This design was run with a modified .lib file in place of the original IHP SG13G2 PDK's. Gate delays, capacitances and power were changed (see the excerpt below), so these are not the results of the original IHP SG13G2. The PDK's .lef, .gds and wire RC files are unchanged.

`src/rtl/dmem_arbiter_if.sv`:
```
`default_nettype none
// ============================================================================
//  Module   : dmem_arbiter_if
//  Purpose  : Bundles the CPU, auxiliary-requester and DMEM port signals
//             around the data-memory arbiter.
//  Revision : 1.0 - initial release
// ============================================================================
interface dmem_arbiter_if #(
   parameter int ADDR_W = 12
) ();

   // CPU M-stage side
   logic              cpu_req;
   logic [3:0]        cpu_we;
   logic [ADDR_W-1:0] cpu_addr;
   logic [31:0]       cpu_wdata;
   logic              cpu_stall;
   logic [31:0]       cpu_rdata;

   // Auxiliary requester side (bootloader / debug DMA)
   logic              aux_valid;
   logic              aux_ready;
   logic [3:0]        aux_we;
   logic [ADDR_W-1:0] aux_addr;
   logic [31:0]       aux_wdata;
   logic              aux_rvalid;
   logic [31:0]       aux_rdata;

   // DMEM block-RAM port
   logic              mem_en;
   logic [3:0]        mem_we;
   logic [ADDR_W-1:0] mem_addr;
   logic [31:0]       mem_wdata;
   logic [31:0]       mem_rdata;

   // Arbiter view
   modport slave (
      input  cpu_req, cpu_we, cpu_addr, cpu_wdata,
      output cpu_stall, cpu_rdata,
      input  aux_valid, aux_we, aux_addr, aux_wdata,
      output aux_ready, aux_rvalid, aux_rdata,
      output mem_en, mem_we, mem_addr, mem_wdata,
      input  mem_rdata
   );

   // Environment view: requesters plus the memory itself
   modport master (
      output cpu_req, cpu_we, cpu_addr, cpu_wdata,
      input  cpu_stall, cpu_rdata,
      output aux_valid, aux_we, aux_addr, aux_wdata,
      input  aux_ready, aux_rvalid, aux_rdata,
      input  mem_en, mem_we, mem_addr, mem_wdata,
      output mem_rdata
   );

endinterface : dmem_arbiter_if
`default_nettype wire

```
`src/rtl/dmem_arbiter.sv`:
```
`default_nettype none
// ============================================================================
//  Module   : dmem_arbiter
//  Purpose  : Shares the single DMEM port between the CPU (fixed priority)
//             and an auxiliary requester. A starvation counter forces one
//             aux grant (stalling the CPU for that cycle) after STARVE_LIMIT
//             consecutive waiting cycles. Aux reads return with a 1-cycle
//             valid strobe.
//  Revision : 1.0 - initial release
// ============================================================================
module dmem_arbiter #(
   parameter int ADDR_W       = 12,
   parameter int STARVE_LIMIT = 8     // legal range 1..255
) (
   input  logic            clk,
   input  logic            rst,
   dmem_arbiter_if.slave   bus_io
);

   typedef enum logic [0:0] {
      ST_NORMAL    = 1'b0,
      ST_FORCE_AUX = 1'b1
   } state_t;

   // Compared against the 9-bit incremented count so 255 cannot wrap
   localparam logic [8:0] c_limit = 9'(STARVE_LIMIT);

   state_t      state_q, state_d;
   logic [7:0]  wcnt_q,  wcnt_d;
   logic        aux_rd_q, aux_rd_d;

   logic        w_grant_cpu;
   logic        w_grant_aux;
   logic        w_cpu_stall;
   logic [8:0]  w_wcnt_inc;

   assign w_wcnt_inc = {1'b0, wcnt_q} + 9'd1;

   // State, wait counter and pending-aux-read flag
   always_ff @(posedge clk) begin
      if (rst) begin
         state_q  <= ST_NORMAL;
         wcnt_q   <= 8'd0;
         aux_rd_q <= 1'b0;
      end else begin
         state_q  <= state_d;
         wcnt_q   <= wcnt_d;
         aux_rd_q <= aux_rd_d;
      end
   end

   // Grant decision; everything is suppressed while reset is held so an
   // abandoned FORCE_AUX cycle cannot leak an access to the RAM
   always_comb begin
      w_grant_cpu = 1'b0;
      w_grant_aux = 1'b0;
      w_cpu_stall = 1'b0;
      if (!rst) begin
         case (state_q)
            ST_FORCE_AUX: begin
               if (bus_io.aux_valid) begin
                  w_grant_aux = 1'b1;
                  w_cpu_stall = bus_io.cpu_req;
               end else if (bus_io.cpu_req) begin
                  // aux dropped its request: fall back to normal priority
                  w_grant_cpu = 1'b1;
               end
            end
            default: begin
               if (bus_io.cpu_req) begin
                  w_grant_cpu = 1'b1;
               end else if (bus_io.aux_valid) begin
                  w_grant_aux = 1'b1;
               end
            end
         endcase
      end
   end

   // Next state and starvation counter; FORCE_AUX lasts exactly one cycle
   always_comb begin
      state_d  = ST_NORMAL;
      wcnt_d   = wcnt_q;
      aux_rd_d = w_grant_aux && (bus_io.aux_we == 4'b0000);
      if (w_grant_aux) begin
         wcnt_d = 8'd0;
      end else if (bus_io.aux_valid) begin
         if (wcnt_q != 8'hFF) begin
            wcnt_d = w_wcnt_inc[7:0];
         end
         if (w_wcnt_inc == c_limit) begin
            state_d = ST_FORCE_AUX;
         end
      end else begin
         wcnt_d = 8'd0;
      end
   end

   // DMEM port mux and requester-side outputs
   always_comb begin
      bus_io.mem_en    = w_grant_cpu | w_grant_aux;
      bus_io.mem_we    = 4'b0000;
      bus_io.mem_addr  = '0;
      bus_io.mem_wdata = 32'd0;
      if (w_grant_aux) begin
         bus_io.mem_we    = bus_io.aux_we;
         bus_io.mem_addr  = bus_io.aux_addr;
         bus_io.mem_wdata = bus_io.aux_wdata;
      end else if (w_grant_cpu) begin
         bus_io.mem_we    = bus_io.cpu_we;
         bus_io.mem_addr  = bus_io.cpu_addr;
         bus_io.mem_wdata = bus_io.cpu_wdata;
      end
      bus_io.aux_ready  = w_grant_aux;
      bus_io.cpu_stall  = w_cpu_stall;
      bus_io.aux_rvalid = aux_rd_q;
      bus_io.aux_rdata  = bus_io.mem_rdata;
      bus_io.cpu_rdata  = bus_io.mem_rdata;
   end

endmodule : dmem_arbiter
`default_nettype wire

```
`src/flat_wrapper.sv`:
```
// flat-port wrapper written by rule: the top's interface ports become plain ports
module dmem_arbiter_flat 
#(
   parameter int ADDR_W       = 12,
   parameter int STARVE_LIMIT = 8                          
)
  (clk, rst, bus_io_cpu_req, bus_io_cpu_we, bus_io_cpu_addr, bus_io_cpu_wdata, bus_io_cpu_stall, bus_io_cpu_rdata, bus_io_aux_valid, bus_io_aux_we, bus_io_aux_addr, bus_io_aux_wdata, bus_io_aux_ready, bus_io_aux_rvalid, bus_io_aux_rdata, bus_io_mem_en, bus_io_mem_we, bus_io_mem_addr, bus_io_mem_wdata, bus_io_mem_rdata);
  dmem_arbiter_if #(.ADDR_W(ADDR_W)) bus_io_i ();
  input  logic clk;
  input  logic rst;
  input wire logic [$bits(bus_io_i.cpu_req)-1:0] bus_io_cpu_req;
  input wire logic [$bits(bus_io_i.cpu_we)-1:0] bus_io_cpu_we;
  input wire logic [$bits(bus_io_i.cpu_addr)-1:0] bus_io_cpu_addr;
  input wire logic [$bits(bus_io_i.cpu_wdata)-1:0] bus_io_cpu_wdata;
  output wire logic [$bits(bus_io_i.cpu_stall)-1:0] bus_io_cpu_stall;
  output wire logic [$bits(bus_io_i.cpu_rdata)-1:0] bus_io_cpu_rdata;
  input wire logic [$bits(bus_io_i.aux_valid)-1:0] bus_io_aux_valid;
  input wire logic [$bits(bus_io_i.aux_we)-1:0] bus_io_aux_we;
  input wire logic [$bits(bus_io_i.aux_addr)-1:0] bus_io_aux_addr;
  input wire logic [$bits(bus_io_i.aux_wdata)-1:0] bus_io_aux_wdata;
  output wire logic [$bits(bus_io_i.aux_ready)-1:0] bus_io_aux_ready;
  output wire logic [$bits(bus_io_i.aux_rvalid)-1:0] bus_io_aux_rvalid;
  output wire logic [$bits(bus_io_i.aux_rdata)-1:0] bus_io_aux_rdata;
  output wire logic [$bits(bus_io_i.mem_en)-1:0] bus_io_mem_en;
  output wire logic [$bits(bus_io_i.mem_we)-1:0] bus_io_mem_we;
  output wire logic [$bits(bus_io_i.mem_addr)-1:0] bus_io_mem_addr;
  output wire logic [$bits(bus_io_i.mem_wdata)-1:0] bus_io_mem_wdata;
  input wire logic [$bits(bus_io_i.mem_rdata)-1:0] bus_io_mem_rdata;
  assign bus_io_i.cpu_req = bus_io_cpu_req;
  assign bus_io_i.cpu_we = bus_io_cpu_we;
  assign bus_io_i.cpu_addr = bus_io_cpu_addr;
  assign bus_io_i.cpu_wdata = bus_io_cpu_wdata;
  assign bus_io_cpu_stall = bus_io_i.cpu_stall;
  assign bus_io_cpu_rdata = bus_io_i.cpu_rdata;
  assign bus_io_i.aux_valid = bus_io_aux_valid;
  assign bus_io_i.aux_we = bus_io_aux_we;
  assign bus_io_i.aux_addr = bus_io_aux_addr;
  assign bus_io_i.aux_wdata = bus_io_aux_wdata;
  assign bus_io_aux_ready = bus_io_i.aux_ready;
  assign bus_io_aux_rvalid = bus_io_i.aux_rvalid;
  assign bus_io_aux_rdata = bus_io_i.aux_rdata;
  assign bus_io_mem_en = bus_io_i.mem_en;
  assign bus_io_mem_we = bus_io_i.mem_we;
  assign bus_io_mem_addr = bus_io_i.mem_addr;
  assign bus_io_mem_wdata = bus_io_i.mem_wdata;
  assign bus_io_i.mem_rdata = bus_io_mem_rdata;
  dmem_arbiter #(.ADDR_W(ADDR_W), .STARVE_LIMIT(STARVE_LIMIT)) u_core (.clk(clk), .rst(rst), .bus_io(bus_io_i));
endmodule
```
`config.mk`:
```
export PLATFORM = ihp-sg13g2
export DESIGN_NAME = dmem_arbiter_flat
export DESIGN_NICKNAME = d
export VERILOG_FILES = /design/src/rtl/dmem_arbiter_if.sv /design/src/rtl/dmem_arbiter.sv /design/src/flat_wrapper.sv
export SDC_FILE = /design/constraint.sdc
export NUM_CORES = 1
export LEC_CHECK = 0
export ABC_AREA = 1
export BUFFER_PORTS_ARGS = -buffer_cell sg13g2_buf_2
export CAP_MARGIN = 10
export CELL_PAD_IN_SITES_DETAIL_PLACEMENT = 1
export CELL_PAD_IN_SITES_GLOBAL_PLACEMENT = 1
export CORE_AREA = 18 18 135 138
export DETAILED_ROUTE_END_ITERATION = 8
export DIE_AREA = 0 0 153 156
export LIB_FILES = /design/modified/sg13g2_stdcell_typ_1p20V_25C.lib
export PLACE_DENSITY = 0.92
export SLEW_MARGIN = 15
export SYNTH_ARGS = -nofsm -noshare
export SYNTH_HDL_FRONTEND = slang
export SYNTH_SLANG_ARGS = --single-unit
```
`constraint.sdc`:
```
create_clock -name clk -period 1.3 [get_ports clk]
set_input_delay 0.065 -clock clk [delete_from_list [all_inputs] [get_ports clk]]
set_output_delay 0.065 -clock clk [all_outputs]
set_load 0.02 [all_outputs]
```
`ihp-sg13g2_excerpts/config.mk`:
```
# Some lines of ihp-sg13g2/config.mk
# The design's config.mk overrides what is set with ?=.
export DONT_USE_CELLS += \
sg13g2_lgcp_1 \
sg13g2_sighold \
sg13g2_slgcp_1 \
sg13g2_dfrbp_2
export IO_PLACER_V ?= Metal2
export IO_PLACER_H ?= Metal3
export CORE_MARGIN ?= 17.5
export PLACE_DENSITY ?= 0.65
export MIN_ROUTING_LAYER    ?= Metal2
export MAX_ROUTING_LAYER    ?= Metal5
```
`ihp-sg13g2_excerpts/tech.lef`:
```
# Some lines of ihp-sg13g2/lef/sg13g2_tech.lef
LAYER Metal2
  TYPE ROUTING ;
  DIRECTION VERTICAL ;
  PITCH 0.48 ;
  WIDTH 0.20 ;
END Metal2
LAYER Metal3
  TYPE ROUTING ;
  DIRECTION HORIZONTAL ;
  PITCH 0.42 ;
  WIDTH 0.20 ;
END Metal3
LAYER Metal4
  TYPE ROUTING ;
  DIRECTION VERTICAL ;
  PITCH 0.48 ;
  WIDTH 0.20 ;
END Metal4
LAYER Metal5
  TYPE ROUTING ;
  DIRECTION HORIZONTAL ;
  PITCH 0.42 ;
  WIDTH 0.20 ;
END Metal5
# Some lines of ihp-sg13g2/lef/sg13g2_stdcell.lef
SITE CoreSite
  CLASS CORE ;
  SIZE 0.48 BY 3.78 ;
END CoreSite
```
`ihp-sg13g2_excerpts/setRC.tcl`:
```
# Some lines of ihp-sg13g2/setRC.tcl
# kohm/um and pF/um, for estimates until the routed wires are extracted.
set_layer_rc -layer Metal2 -resistance 2.53519E-03 -capacitance 1.69121E-04
set_layer_rc -layer Metal3 -resistance 1.54329E-03 -capacitance 1.82832E-04
set_layer_rc -layer Metal4 -resistance 6.31424E-04 -capacitance 1.66454E-04
set_layer_rc -layer Metal5 -resistance 6.84051E-04 -capacitance 8.57431E-05
set_wire_rc -signal -resistance 2.07259E-03 -capacitance 1.73072E-04
set_wire_rc -clock -resistance 2.48603E-03 -capacitance 1.44812E-04
```
`ihp-sg13g2_excerpts/modified/cells.lib`:
```
/* modified .lib (not the original values) */
/* Excerpt of the modified library that the flow read. It holds, for a selection of cell families,
   the type with the most total area after synthesis of the first run. It also covers part of the
   worst setup path after layout of the first run. Some of that path's arcs have their delay table,
   with only the index points near the path's slews and loads. Further tables are examples, with
   their first few index points only. Everything else is left out. */
/* /design/modified/sg13g2_stdcell_typ_1p20V_25C.lib (modified) */
library (sg13g2_stdcell_typ_1p20V_25C) {
  delay_model : table_lookup;
  capacitive_load_unit (1,pf);
  leakage_power_unit : "1pW";
  time_unit : "1ns";
  voltage_unit : "1V";
  input_threshold_pct_fall : 50;
  input_threshold_pct_rise : 50;
  nom_voltage : 1.2;
  output_threshold_pct_fall : 50;
  output_threshold_pct_rise : 50;
  slew_lower_threshold_pct_fall : 20;
  slew_lower_threshold_pct_rise : 20;
  slew_upper_threshold_pct_fall : 80;
  slew_upper_threshold_pct_rise : 80;
  power_lut_template (POWER_7x7ds1) {
    variable_1 : input_transition_time;
    variable_2 : total_output_net_capacitance;
  }
  lu_table_template (TIMING_DELAY_7x7ds1) {
    variable_1 : input_net_transition;
    variable_2 : total_output_net_capacitance;
  }
  power_lut_template (passive_POWER_7x1ds1) {
    variable_1 : input_transition_time;
  }
  cell (sg13g2_buf_1) {
    area : 7.2576;
    cell_leakage_power : 197.467;
    pin (X) {
      direction : "output";
      function : "A";
      internal_power () {
        related_pin : "A";
        rise_power (POWER_7x7ds1) {
          index_1 ("0.0186, 0.0966");
          index_2 ("0.001, 0.0234");
          values ( \
            "0.00617157, 0.00661437", \
            "0.00587849, 0.00624144" \
          );
        }
      }
    }
    pin (A) {
      direction : "input";
      capacitance : 0.00169754;
      rise_capacitance : 0.00171955;
      fall_capacitance : 0.00167554;
    }
  }
  cell (sg13g2_buf_2) {
    area : 9.072;
    pin (X) {
      direction : "output";
      function : "A";
      timing () {
        related_pin : "A";
        timing_sense : positive_unate;
        timing_type : combinational;
        cell_fall (TIMING_DELAY_7x7ds1) {
          index_1 ("0.0186, 0.0966");
          index_2 ("0.001, 0.0468");
          values ( \
            "0.080583, 0.16179", \
            "0.128474, 0.211397" \
          );
        }
      }
    }
    pin (A) {
      direction : "input";
      capacitance : 0.00196444;
      rise_capacitance : 0.00199725;
      fall_capacitance : 0.00193164;
    }
  }
  cell (sg13g2_dfrbpq_1) {
    area : 48.9888;
    cell_leakage_power : 1174.19;
    pin (Q) {
      direction : "output";
      function : "IQ";
    }
    pin (CLK) {
      direction : "input";
      capacitance : 0.00202187;
      rise_capacitance : 0.00216763;
      fall_capacitance : 0.00185181;
      internal_power () {
        rise_power (passive_POWER_7x1ds1) {
          index_1 ("0.0186, 0.0966");
          values ( \
            "0.00839557, 0.00810198" \
          );
        }
      }
    }
    pin (D) {
      direction : "input";
      capacitance : 0.00103632;
      rise_capacitance : 0.00102896;
      fall_capacitance : 0.0010437;
    }
    pin (RESET_B) {
      direction : "input";
      capacitance : 0.00371326;
      rise_capacitance : 0.00372051;
      fall_capacitance : 0.00370722;
    }
    ff (IQ,IQN) {
      clear : "RESET_B'";
      clocked_on : "CLK";
      next_state : "D";
    }
  }
  cell (sg13g2_dfrbpq_2) {
    area : 50.8032;
    pin (Q) {
      direction : "output";
      function : "IQ";
      timing () {
        related_pin : "CLK";
        timing_sense : non_unate;
        timing_type : rising_edge;
        cell_fall (TIMING_DELAY_7x7ds1) {
          index_1 ("0.0186, 0.0966");
          index_2 ("0.001, 0.0468");
          values ( \
            "0.141777, 0.194794", \
            "0.173717, 0.226673" \
          );
        }
      }
    }
    pin (CLK) {
      direction : "input";
      capacitance : 0.00202871;
      rise_capacitance : 0.00217472;
      fall_capacitance : 0.00185837;
    }
    pin (D) {
      direction : "input";
      capacitance : 0.00103899;
      rise_capacitance : 0.00103173;
      fall_capacitance : 0.00104627;
    }
    pin (RESET_B) {
      direction : "input";
      capacitance : 0.00374543;
      rise_capacitance : 0.00375299;
      fall_capacitance : 0.00373913;
    }
    ff (IQ,IQN) {
      clear : "RESET_B'";
      clocked_on : "CLK";
      next_state : "D";
    }
  }
  cell (sg13g2_inv_1) {
    area : 5.4432;
    cell_leakage_power : 104.585;
    pin (Y) {
      direction : "output";
      function : "!(A)";
      timing () {
        related_pin : "A";
        timing_sense : negative_unate;
        timing_type : combinational;
        cell_rise (TIMING_DELAY_7x7ds1) {
          index_1 ("0.0186, 0.0966, 0.174");
          index_2 ("0.001, 0.0234, 0.039");
          values ( \
            "0.0203591, 0.0840479, 0.126856", \
            "0.0394351, 0.126105, 0.170619", \
            "0.0489647, 0.15942, 0.209125" \
          );
        }
      }
    }
    pin (A) {
      direction : "input";
      capacitance : 0.00237998;
      rise_capacitance : 0.00242294;
      fall_capacitance : 0.00233704;
    }
  }
  cell (sg13g2_nand2_1) {
    area : 7.2576;
    cell_leakage_power : 108.869;
    pin (Y) {
      direction : "output";
      function : "!(A*B)";
      internal_power () {
        related_pin : "B";
        rise_power (POWER_7x7ds1) {
          index_1 ("0.0186, 0.0966");
          index_2 ("0.001, 0.0234, 0.039");
          values ( \
            "0.00164961, 0.00177438, 0.00175351", \
            "0.0015206, 0.00165926, 0.00166365" \
          );
        }
      }
    }
    pin (A) {
      direction : "input";
      capacitance : 0.00213559;
      rise_capacitance : 0.00216645;
      fall_capacitance : 0.00210472;
    }
    pin (B) {
      direction : "input";
      capacitance : 0.00220381;
      rise_capacitance : 0.00229106;
      fall_capacitance : 0.00211655;
    }
  }
  cell (sg13g2_nand2_2) {
    area : 10.8864;
    pin (Y) {
      direction : "output";
      function : "!(A*B)";
      timing () {
        related_pin : "A";
        timing_sense : negative_unate;
        timing_type : combinational;
        cell_rise (TIMING_DELAY_7x7ds1) {
          index_1 ("0.0186, 0.0966");
          index_2 ("0.001, 0.0468");
          values ( \
            "0.0157425, 0.0667537", \
            "0.0300084, 0.099601" \
          );
        }
      }
    }
    pin (A) {
      direction : "input";
      capacitance : 0.0041378;
      rise_capacitance : 0.00420632;
      fall_capacitance : 0.00406928;
    }
    pin (B) {
      direction : "input";
      capacitance : 0.00422772;
      rise_capacitance : 0.00440471;
      fall_capacitance : 0.00405072;
    }
  }
  cell (sg13g2_nand3_1) {
    area : 9.072;
    pin (Y) {
      direction : "output";
      function : "!(A*B*C)";
      timing () {
        related_pin : "A";
        timing_sense : negative_unate;
        timing_type : combinational;
        cell_fall (TIMING_DELAY_7x7ds1) {
          index_1 ("0.0186, 0.0966");
          index_2 ("0.001, 0.0234");
          values ( \
            "0.0338258, 0.138787", \
            "0.0534539, 0.167152" \
          );
        }
      }
    }
    pin (A) {
      direction : "input";
      capacitance : 0.00213103;
      rise_capacitance : 0.00215765;
      fall_capacitance : 0.00210441;
    }
    pin (B) {
      direction : "input";
      capacitance : 0.00222702;
      rise_capacitance : 0.00230503;
      fall_capacitance : 0.00214901;
    }
    pin (C) {
      direction : "input";
      capacitance : 0.00220459;
      rise_capacitance : 0.00229419;
      fall_capacitance : 0.00211499;
    }
  }
  cell (sg13g2_nor2_1) {
    area : 7.2576;
    cell_leakage_power : 179.944;
    pin (Y) {
      direction : "output";
      function : "!(A+B)";
      timing () {
        related_pin : "A";
        timing_sense : negative_unate;
        timing_type : combinational;
        cell_rise (TIMING_DELAY_7x7ds1) {
          index_1 ("0.0186, 0.0966, 0.174");
          index_2 ("0.001, 0.0234, 0.039");
          values ( \
            "0.0503375, 0.2075, 0.315235", \
            "0.0787327, 0.244848, 0.352945", \
            "0.0941616, 0.277435, 0.386911" \
          );
        }
      }
    }
    pin (A) {
      direction : "input";
      capacitance : 0.00237173;
      rise_capacitance : 0.0023495;
      fall_capacitance : 0.00239396;
    }
    pin (B) {
      direction : "input";
      capacitance : 0.00227687;
      rise_capacitance : 0.00233436;
      fall_capacitance : 0.00221937;
    }
  }
  cell (sg13g2_o21ai_1) {
    area : 9.072;
    cell_leakage_power : 163.366;
    pin (Y) {
      direction : "output";
      function : "!((A1+A2)*B1)";
      timing () {
        related_pin : "A2";
        timing_sense : negative_unate;
        timing_type : combinational;
        cell_rise (TIMING_DELAY_7x7ds1) {
          index_1 ("0.0186, 0.0966");
          index_2 ("0.001, 0.0234");
          values ( \
            "0.0731047, 0.270455", \
            "0.109872, 0.31499" \
          );
        }
      }
    }
    pin (A1) {
      direction : "input";
      capacitance : 0.0034727;
      rise_capacitance : 0.00356811;
      fall_capacitance : 0.00337729;
    }
    pin (A2) {
      direction : "input";
      capacitance : 0.00344082;
      rise_capacitance : 0.00363337;
      fall_capacitance : 0.00324827;
    }
    pin (B1) {
      direction : "input";
      capacitance : 0.00330592;
      rise_capacitance : 0.00339861;
      fall_capacitance : 0.00321323;
    }
  }
  cell (sg13g2_tiehi) {
    area : 7.2576;
    cell_leakage_power : 108.003;
    pin (L_HI) {
      direction : "output";
      function : "1";
    }
  }
  cell (sg13g2_xnor2_1) {
    area : 14.5152;
    cell_leakage_power : 344.738;
    pin (Y) {
      direction : "output";
      function : "!(A^B)";
      timing () {
        related_pin : "A";
        timing_sense : non_unate;
        timing_type : combinational;
        cell_rise (TIMING_DELAY_7x7ds1) {
          index_1 ("0.0186, 0.0966");
          index_2 ("0.001, 0.0234");
          values ( \
            "0.0505884, 0.173366", \
            "0.0762022, 0.203282" \
          );
        }
      }
    }
    pin (A) {
      direction : "input";
      capacitance : 0.00421634;
      rise_capacitance : 0.00424124;
      fall_capacitance : 0.00419145;
    }
    pin (B) {
      direction : "input";
      capacitance : 0.00381623;
      rise_capacitance : 0.00383221;
      fall_capacitance : 0.00380026;
    }
  }
}
```
The following results are with the modified .lib, not the original.
### The excerpt's cells in the synthesized netlist of the first run

Cells by type
* dfrbpq_1: count 10, area of all instances 489.9 um^2
* nand2_1: count 65, area of all instances 471.7 um^2
* buf_1: count 64, area of all instances 464.5 um^2
* o21ai_1: count 49, area of all instances 444.5 um^2
* inv_1: count 67, area of all instances 364.7 um^2
* xnor2_1: count 3, area of all instances 43.5 um^2
* nand3_1: count 4, area of all instances 36.3 um^2
* nand2_2: count 2, area of all instances 21.8 um^2
* buf_2: count 2, area of all instances 18.1 um^2
* nor2_1: count 2, area of all instances 14.5 um^2
* tiehi: count 1, area of all instances 7.3 um^2
* types not in the excerpt (11): count 26, area of all instances 424.6 um^2
* total: count 295, area of all instances 2801.4 um^2

### Slew, load and delay along the final worst setup path of the first run

Loads are pin plus wire capacitance. Wire resistance can move a delay away from a plain table lookup.

* path type: register to output
* clock arrival at the launching flip-flop: 0.2138 ns

Arc by arc
* dfrbpq_2: arc CLK -> Q, transitions rise -> fall, input wire delay 0.0000 ns, input transition 0.0474 ns, load 0.0145 pF, arc delay 0.1691 ns, arrival at the output 0.3829 ns
* nand2_2: arc A -> Y, transitions fall -> rise, input wire delay 0.0002 ns, input transition 0.0300 ns, load 0.0063 pF, arc delay 0.0240 ns, arrival at the output 0.4072 ns
* nand3_1: arc A -> Y, transitions rise -> fall, input wire delay 0.0000 ns, input transition 0.0224 ns, load 0.0194 pF, arc delay 0.1212 ns, arrival at the output 0.5284 ns
* buf_8: arc A -> X, transitions fall -> fall, input wire delay 0.0003 ns, input transition 0.1369 ns, load 0.0331 pF, arc delay 0.1646 ns, arrival at the output 0.6932 ns
* buf_2: arc A -> X, transitions fall -> fall, input wire delay 0.0007 ns, input transition 0.0415 ns, load 0.0302 pF, arc delay 0.1466 ns, arrival at the output 0.8405 ns
* o21ai_1: arc A2 -> Y, transitions fall -> rise, input wire delay 0.0003 ns, input transition 0.0771 ns, load 0.0054 pF, arc delay 0.1401 ns, arrival at the output 0.9809 ns
* buf_2: arc A -> X, transitions rise -> rise, input wire delay 0.0000 ns, input transition 0.1171 ns, load 0.0257 pF, arc delay 0.1826 ns, arrival at the output 1.1635 ns

* arrival: 1.1640 ns
* required time: 1.2350 ns
* path slack: 0.0710 ns

The following results are with the modified .lib, not the original.
==> metrics.md, run 1 <==
| Metric | Value |
|---|---|
| Global-route wire length before repair | `14.5 mm` |
| Post-synthesis sequential area ratio | `0.175` |
| Count leader, synth | `inv_1` |
| Max Clock Skew | `0.000452 ns` |
| Max cap viols | `0` |
| Placed Instances | `398` |
| LEAKAGE | `1.08 uW` |
| RSZ-0062 raised after global routing | `true` |
| Tapcells | `0` |
| Slew @ Worst Pin | `0.219 ns` |
| Die W | `153 microns` |
| Diode count | `0` |
| Syn avg cell area | `9.50 sq um` |
| Most frequent cells after synthesis | `inv_1, nand2_1, buf_1` |
| DP Worst Slack | `0.124 ns` |
| Antenna-violating nets left | `0` |
| Drt first pass iters | `4` |
| Hold Path End | `u_core.bus_io.aux_rvalid` |
| Tcrit/Tclk final | `0.945` |
| Worst reg2reg path startpoint | `u_core.wcnt_q[0]` |
| Pwr Density | `209 nW/um^2` |
| Worst-Skew Late Latency | `0.21 ns` |
| Synth cell types | `22` |
| Pins over their slew limit | `0` |
| Synth top area cells | `dfrbpq_1, nand2_1, buf_1, o21ai_1, inv_1` |
| Synth-to-layout area growth | `38.6%` |
| Htree depth | `1` |
| Kind of end point of the critical path | `primary output` |
| Num Clock Sinks | `10` |
| Post-route DRC | `0` |
| RePlAce Congestion | `0.595` |
| Worst hold stages | `2` |
| Syn Inst Count | `295` |
| Hold wc startpoint | `bus_io_aux_we[1]` |
| Fillcell total | `1,144` |
| Flop-to-flop setup slack | `0.45 ns` |
| Number of top-level pins | `248` |
| HPWL after DPL | `9.21 mm` |
| Final min period | `1.23 ns` |
| Nets | `541` |
| Post-Layout Cell Count | `407` |
| Avg WL per Cell | `25.4 microns` |
| CTS root buffer | `buf_4` |
| Post-synth top area share | `0.175` |
| Critical Path Fanout Max | `6` |
| Hold crit path type | `input port to flip-flop` |
| Metal3 wire length | `4.49 mm` |
| Fin. Hold Viols | `0` |
| Metal2 WL | `5.74 mm` |
| Vias | `1,905` |
| CTS max path bufs | `2` |
| Starting Density | `0.205` |
| Pin count of the biggest net entering global routing | `9` |
| CP required | `1.24 ns` |
| Total CTS buffers | `3` |
| FF-to-FF path depth | `8` |
| CP Class | `flip-flop to primary output` |
| R2R Path End | `u_core.wcnt_q[0]` |
| Die Area | `23,900 sq um` |
| Core area | `13,700 sq um` |
| Startpoint Class | `flip-flop` |
| DR iter-0 viols | `73` |
| Achievable Freq | `0.814 GHz` |
| GRT Total Usage | `0.0542` |
| WL Metal4 | `93 microns` |
| Main synth FF type | `dfrbpq_1` |
| # setup viols final | `0` |
| Initial antenna violation count | `0` |
| Relative slew slack | `0.913` |
| Register bit total from synthesis | `10` |
| # rows | `31` |
| Vias/cell | `4.68` |
| Critical Path AT | `1.16 ns` |
| Mapped Area | `2800 sq um` |
| Final Worst Setup Slack | `0.0710 ns` |
| Gr ovfl total | `0` |
| Worst VDD drop | `2310 uV` |
| Yosys warning total | `1` |
| Tot Pwr | `811 uW` |
| Reg clk slew, reported paths | `0.05 ns` |
| Vias in the first global route | `2,048` |
| Share of cells above drive strength 1 | `0.425` |
| Outcome | `finished clean` |
| Area leader, netlist | `dfrbpq_1` |
| Max-fanout violation count | `0` |
| Die height | `156 microns` |
| Port Buf Inserts | `151` |
| Final WL | `10.3 mm` |
| CTS tree | `built` |
-- worst max-delay path by stage --
stage | startpoint | slack, ns | depth (start not counted) | to
floorplan | u_core.state_q | 0.48 | 6 | bus_io_mem_wdata[11]
global placement | rst | 0.21 | 7 | bus_io_mem_addr[1]
detailed placement | rst | 0.12 | 7 | bus_io_mem_wdata[23]
CTS | u_core.state_q | 0.008 | 8 | bus_io_mem_wdata[3]
global route | u_core.state_q | -0.02 | 6 | bus_io_mem_we[1]
finish | u_core.state_q | 0.07 | 6 | bus_io_mem_addr[1]
-- area by class of cell --
class / instances / area, sq um / area share
sequential: 10 / 492 / 0.127
multi-input combinational: 140 / 1200 / 0.308
inverter: 69 / 383 / 0.0986
clock buffer: 3 / 43.5 / 0.0112
tie: 10 / 72.6 / 0.0187
timing repair buffer: 175 / 1700 / 0.437
-- flip-flops by register name (all words and copies together), names as in the netlist --
register and cells:
u_core.wcnt_q 8, u_core.bus_io.aux_rvalid 1, u_core.state_q 1
-- worst max-delay path, stage by stage, from the launching register on --
cell and delay [ns]:
dfrbpq_2 0.17, nand2_2 0.02, nand3_1 0.12, buf_8 0.16
buf_2 0.15, o21ai_1 0.14, buf_2 0.18
-- metal layers --
| layer | up-vias | GRT usage | part of all wire |
|---|---|---|---|
| Metal3 | 20 | 0.0863 | 0.44 |
| Metal4 | 0 | 0.000591 | 0.0090 |
| Metal5 | - | 0 | 0 |
| Metal1 | 1037 | - | - |
| Metal2 | 848 | 0.137 | 0.56 |
-- stage by stage --
| stage | cell area [sq um] | hold slack, ns | utilization | TNS (ns) |
|---|---|---|---|---|
| after global routing | 3880 | 0.0238 | 0.284 | -0.0294 |
| after global placement | 3640 | 0.130 | 0.266 | 0 |
| after floorplan | 2870 | 0.123 | - | 0 |
| after CTS | 3750 | 0.0157 | 0.274 | 0 |
| final | 3880 | 0.0124 | 0.284 | 0 |
| after detailed placement | 3640 | 0.130 | 0.266 | 0 |
-- cells by family (layout without fill, tap and decap cells) --
kind of cell / Yosys count / count (layout) / share of synthesized area
AOI/OAI and AO/OA: 49 / 49 / 0.159
xor gates and xnor gates: 5 / 5 / 0.0259
DFF: 10 / 10 / 0.175
buffers and inverters: 144 / 247 / 0.397
other: 1 / 10 / 0.00259
and+or+nand+nor: 86 / 86 / 0.241
-- report_power, final --
group          internal (uW)  switching, uW  total [uW]
clock                   90.9           53.0         145
sequential               317          0.845         317
combinational            178            171         349
-- cell usage in the layout, fill, tap and decap left out, drive strengths merged --
cell         instances
xor2                 2
inv                 69
dlygate4sd3          1
nand2               67
xnor2                3
tiehi               10
nand3                4
nand4                5
nor3                 1
buf                177
nor4                 1
nor2b                1
o21ai               49
nor2                 3
dfrbpq              10
nand2b               4
-- repair_timing --
action                     CTS  global route
hold endpoints to repair     1             0
gates resized for setup     11            16
setup endpoints to repair   30            33
setup buffers                0             5
pin swaps                    0             4
hold buffers                 1             0
Note: power is estimated with default switching activity, not from simulation.
==> run 2, diff against run 1 <==
SETUP_SLACK_MARGIN = 0.2   (was unset)
The following results are with the modified .lib, not the original.
==> run 2 against run 1 <==
Compared with the run above:
- utilization grew 1.7 points
- flip-flop and latch count is the same
- fmax grew 1.3%
- setup slack gained 0.015 ns
- cell area grew 6.1%
- die area is the same
- clock power is essentially flat
- cell count grew 2.2%
- highest routed layer unchanged
==> metrics.md, run 2 (synthesis results as in run 1) <==
| Metric | Value |
|---|---|
| Final instance area | `4120 sq um` |
| Pins over their slew limit | `0` |
| Drt first pass iters | `4` |
| Antenna-violating nets left | `0` |
| Post-Layout Cell Count | `416` |
| Placed Instances | `398` |
| Kind of end point of the critical path | `primary output` |
| Startpoint Class | `flip-flop` |
| Hold Path End | `u_core.bus_io.aux_rvalid` |
| Slew @ Worst Pin | `0.192 ns` |
| Vias in the first global route | `2,093` |
| Post-route DRC | `0` |
| Num Clock Sinks | `10` |
| Nets | `550` |
| Tapcells | `0` |
| Die height | `156 microns` |
| GRT Total Usage | `0.0563` |
| Final WL | `10.8 mm` |
| Fillcell total | `1,132` |
| Max-fanout violation count | `0` |
| Total CTS buffers | `3` |
| Hold crit path type | `input port to flip-flop` |
| Share of cells above drive strength 1 | `0.430` |
| DR iter-0 viols | `57` |
| Worst VDD drop | `2360 uV` |
| CP Class | `flip-flop to primary output` |
| HPWL after DPL | `9.21 mm` |
| Largest register FFs | `8` |
| Critical Path Start | `u_core.state_q` |
| Die W | `153 microns` |
| CTS tree | `built` |
| Vias/cell | `4.71` |
| Vias | `1,958` |
| Achievable Freq | `0.824 GHz` |
| Gr ovfl total | `0` |
| Outcome | `finished clean` |
| Worst-Skew Late Latency | `0.22 ns` |
| FF-to-FF path depth | `7` |
| Cell Area, Placed | `3640 sq um` |
| Footprint of the multi-input gates | `1200 sq um` |
| Core area | `13,700 sq um` |
| RePlAce Congestion | `0.595` |
| Synth-to-layout area growth | `47.1%` |
| Worst hold stages | `2` |
| Relative slew slack | `0.923` |
| Register bank with the most flops | `u_core.wcnt_q` |
| Max Clock Skew | `0.00149 ns` |
| Initial antenna violation count | `0` |
| Final min period | `1.21 ns` |
| Tot Pwr | `845 uW` |
| CTS root buffer | `buf_4` |
| # setup viols final | `0` |
| Pwr Density | `205 nW/um^2` |
| Worst reg2reg path startpoint | `u_core.state_q` |
| Critical Path Fanout Max | `7` |
| CP required | `1.24 ns` |
| Max cap viols | `0` |
| Diode count | `0` |
| Port Buf Inserts | `151` |
| LEAKAGE | `1.06 uW` |
| RSZ-0062 raised after global routing | `true` |
| Worst hold slack | `0.00743 ns` |
| Starting Density | `0.205` |
| Commonest cells after routing, fill and taps aside | `buf_2, inv_1, nand2_1, o21ai_1, buf_1` |
| Fin. Hold Viols | `0` |
| Reg clk slew, reported paths | `0.05 ns` |
| R2R Path End | `u_core.wcnt_q[6]` |
| Die Area | `23,900 sq um` |
| CTS max path bufs | `2` |
| Htree depth | `1` |
| Number of top-level pins | `248` |
| # rows | `31` |
| Critical Path AT | `1.15 ns` |
| Pin count of the biggest net entering global routing | `9` |
| Commonest non-fill, non-tap cell in the layout | `buf_2` |
| Global-route wire length before repair | `15.1 mm` |
| Flop-to-flop setup slack | `0.33 ns` |
| Hold wc startpoint | `bus_io_aux_we[1]` |
| FF/Latch Area | `492 sq um` |
| Tcrit/Tclk final | `0.934` |
| Avg WL per Cell | `25.9 microns` |
run 2: changes by cell type in the layout (fill, tap and decap cells not counted):
cell,delta
buf_16,+4
nand2_1,-1
buf_1,+4
buf_8,+1
nand2_2,+1
run 2: final cells by class:
type	instances	area share
Inverter	69	0.0929
Sequential cell	10	0.119
Multi-Input combinational cell	140	0.291
Tie cell	10	0.0176
Timing Repair Buffer	184	0.469
Clock buffer	3	0.0106
run 2: critical path, cell delays in order, from the launching register on:
cell and delay [ns]:
dfrbpq_2 0.17, nand2_2 0.03, nand3_1 0.13, buf_8 0.17, buf_2 0.12, o21ai_1 0.13, buf_2 0.18
run 2: worst max path at each step:
stage	end	slack [ns]
floorplan	bus_io_mem_wdata[11]	0.48
global placement	bus_io_mem_addr[1]	0.21
detailed placement	bus_io_mem_wdata[23]	0.12
CTS	bus_io_mem_wdata[23]	0.08
global route	bus_io_mem_wdata[6]	-0.01
finish	bus_io_mem_addr[0]	0.09
run 2: report_power, final:
part,internal [uW],switching (uW)
clock,90.9,54.1
sequential,316,0.847
combinational,204,178
run 2: per-stage QoR:
step           setup TNS [ns]  utilization  setup WS, ns
3_5_place_dp                0        0.266         0.124
5_1_grt               -0.0301        0.301       -0.0128
4_1_cts                     0        0.292        0.0806
3_3_place_gp                0        0.266         0.209
2_1_floorplan               0            -         0.476
6_report                    0        0.301        0.0862
run 2: routing by layer:
| metal | global-route usage | up-vias | wire length [microns] |
|---|---|---|---|
| Metal5 | 0 | - | 0 |
| Metal4 | 0.000591 | 0 | 92 |
| Metal3 | 0.0876 | 21 | 4660 |
| Metal2 | 0.145 | 883 | 6030 |
| Metal1 | - | 1054 | - |
run 2: what timing repair did:
action | 4_1_cts | 5_1_grt
setup buffers | 10 | 4
endpoints found under the setup margin | 48 | 48
resized for setup | 32 | 12
hold endpoints to repair | 1 | 0
pin swaps | 5 | 7
hold buffers | 1 | 0
==> run 3, diff against run 2 <==
==> constraint.sdc (replaced) <==
create_clock -name clk -period 1.3 [get_ports clk]
set_input_delay 0.13 -clock clk [delete_from_list [all_inputs] [get_ports clk]]
set_output_delay 0.13 -clock clk [all_outputs]
set_load 0.02 [all_outputs]
The following results are with the modified .lib, not the original.
==> run 3 against run 2 <==
Compared with the run above:
- worst hold slack better by 0.052 ns
- critical path depth unchanged
- flip-flop and latch count did not move
- critical path type unchanged
- critical endpoint is now bus_io_mem_wdata[3]
- largest power group unchanged
- highest routed layer unchanged
==> metrics.md, run 3 (synthesis results as in run 1) <==
| Metric | Value |
|---|---|
| Outcome | `finished clean` |
| Pins over their slew limit | `0` |
| Hold Path End | `u_core.bus_io.aux_rvalid` |
| Max Clock Skew | `0.00198 ns` |
| Vias in the first global route | `2,017` |
| CP Class | `flip-flop to primary output` |
| Core area | `13,700 sq um` |
| CP bufs+invs | `3` |
| Final min period | `1.28 ns` |
| Gr ovfl total | `0` |
| Die W | `153 microns` |
| Worst VDD drop | `2340 uV` |
| Commonest non-fill, non-tap cell in the layout | `buf_2` |
| Fin. Hold Viols | `0` |
| Max cap viols | `0` |
| Avg WL per Cell | `25.5 microns` |
| Slew @ Worst Pin | `0.224 ns` |
| Worst path slowest cell | `buf_8` |
| Htree depth | `1` |
| Worst hold slack | `0.0599 ns` |
| CP required | `1.17 ns` |
| Tcrit/Tclk final | `0.983` |
| Vias/cell | `4.79` |
| Final WL | `10.5 mm` |
| Critical Path AT | `1.15 ns` |
| Flop-to-flop setup slack | `0.40 ns` |
| Nets | `545` |
| HPWL after DPL | `9.23 mm` |
| RSZ-0062 raised after global routing | `true` |
| Worst reg2reg path startpoint | `u_core.wcnt_q[0]` |
| Kind of end point of the critical path | `primary output` |
| Initial antenna violation count | `0` |
| Antenna-violating nets left | `0` |
| Die Area | `23,900 sq um` |
| DR iter-0 viols | `49` |
| Pin count of the biggest net entering global routing | `9` |
| Achievable Freq | `0.782 GHz` |
| Hold wc startpoint | `bus_io_aux_we[0]` |
| Commonest cells after routing, fill and taps aside | `buf_2, inv_1, nand2_1, o21ai_1` |
| FF-to-FF path depth | `8` |
| CTS max path bufs | `2` |
| Drt first pass iters | `4` |
| Die height | `156 microns` |
| Cell mode on critical path | `buf_8` |
| Worst path cell trace | `nand2_2 -> nand3_1 -> buf_8 -> buf_8 -> o21ai_1 -> buf_2` |
| CTS root buffer | `buf_4` |
| Register bank with the most flops | `u_core.wcnt_q` |
| Synth-to-layout area growth | `45.9%` |
| # rows | `31` |
| Worst-Skew Late Latency | `0.22 ns` |
| Post-route DRC | `0` |
| Pwr Density | `206 nW/um^2` |
| Delay-heaviest family, CP | `buffers and inverters` |
| Largest register FFs | `8` |
| Tapcells | `0` |
| Num Clock Sinks | `10` |
| Startpoint Class | `flip-flop` |
| Relative slew slack | `0.911` |
| Critical Path Fanout Max | `7` |
| Fillcell total | `1,135` |
| # setup viols final | `0` |
| RePlAce Congestion | `0.605` |
| Critical path's largest stage delay | `0.18 ns` |
| R2R Path End | `u_core.wcnt_q[2]` |
| Final Util | `0.299` |
| GRT Total Usage | `0.0547` |
| Share of cells above drive strength 1 | `0.438` |
| Number of top-level pins | `248` |
| Tot Pwr | `840 uW` |
| Hold crit path type | `input port to flip-flop` |
| Worst hold stages | `2` |
| Cell Area, Placed | `3660 sq um` |
| LEAKAGE | `1.06 uW` |
| Max-fanout violation count | `0` |
| Placed Instances | `400` |
| Port Buf Inserts | `151` |
| Total CTS buffers | `3` |
| Reg clk slew, reported paths | `0.05 ns` |
| Final instance area | `4090 sq um` |
| CTS tree | `built` |
| Post-Layout Cell Count | `411` |
| Diode count | `0` |
| Global-route wire length before repair | `14.5 mm` |
| Vias | `1,967` |
| CP Depth | `6` |
| Starting Density | `0.205` |
[run 3: cell type report]
cell class | count | area (sq um) | area share
Clock buffer | 3 | 43.5 | 0.0107
Inverter | 69 | 383 | 0.0937
Multi-Input combinational cell | 140 | 1200 | 0.295
Sequential cell | 10 | 490 | 0.120
Tie cell | 10 | 72.6 | 0.0178
Timing Repair Buffer | 179 | 1890 | 0.463
[run 3: through the flow]
stage	setup TNS, ns	setup slack, ns
floorplan	0	0.405
global placement	0	0.0674
detailed placement	0	0.000196
CTS	0	0.00397
global route	-0.663	-0.0660
finish	0	0.0217
[run 3: per-layer routing]
metal | vias up | GRT usage | wire length (microns)
Metal5 | - | 0 | 0
Metal4 | 0 | 0.00256 | 221
Metal3 | 41 | 0.0821 | 4430
Metal2 | 882 | 0.143 | 5830
Metal1 | 1044 | - | -
[run 3: how the worst max path moves through the flow]
stage / startpoint / end / slack [ns]
floorplan: rst / bus_io_mem_wdata[11] / 0.41
global placement: rst / bus_io_mem_wdata[31] / 0.07
detailed placement: rst / bus_io_mem_wdata[12] / 0.0002
CTS: u_core.state_q / bus_io_mem_wdata[3] / 0.004
global route: u_core.state_q / bus_io_mem_wdata[3] / -0.07
finish: u_core.state_q / bus_io_mem_wdata[3] / 0.02
[run 3: report_power, final]
group	switching, uW	internal (uW)
logic	176	203
clock network	52.5	90.9
registers	0.773	316
[run 3: what timing repair did]
action | CTS | global route
setup endpoints to repair | 48 | 48
setup buffers | 3 | 5
gates resized for setup | 29 | 15
pin swaps | 3 | 5
hold buffers | 0 | 0
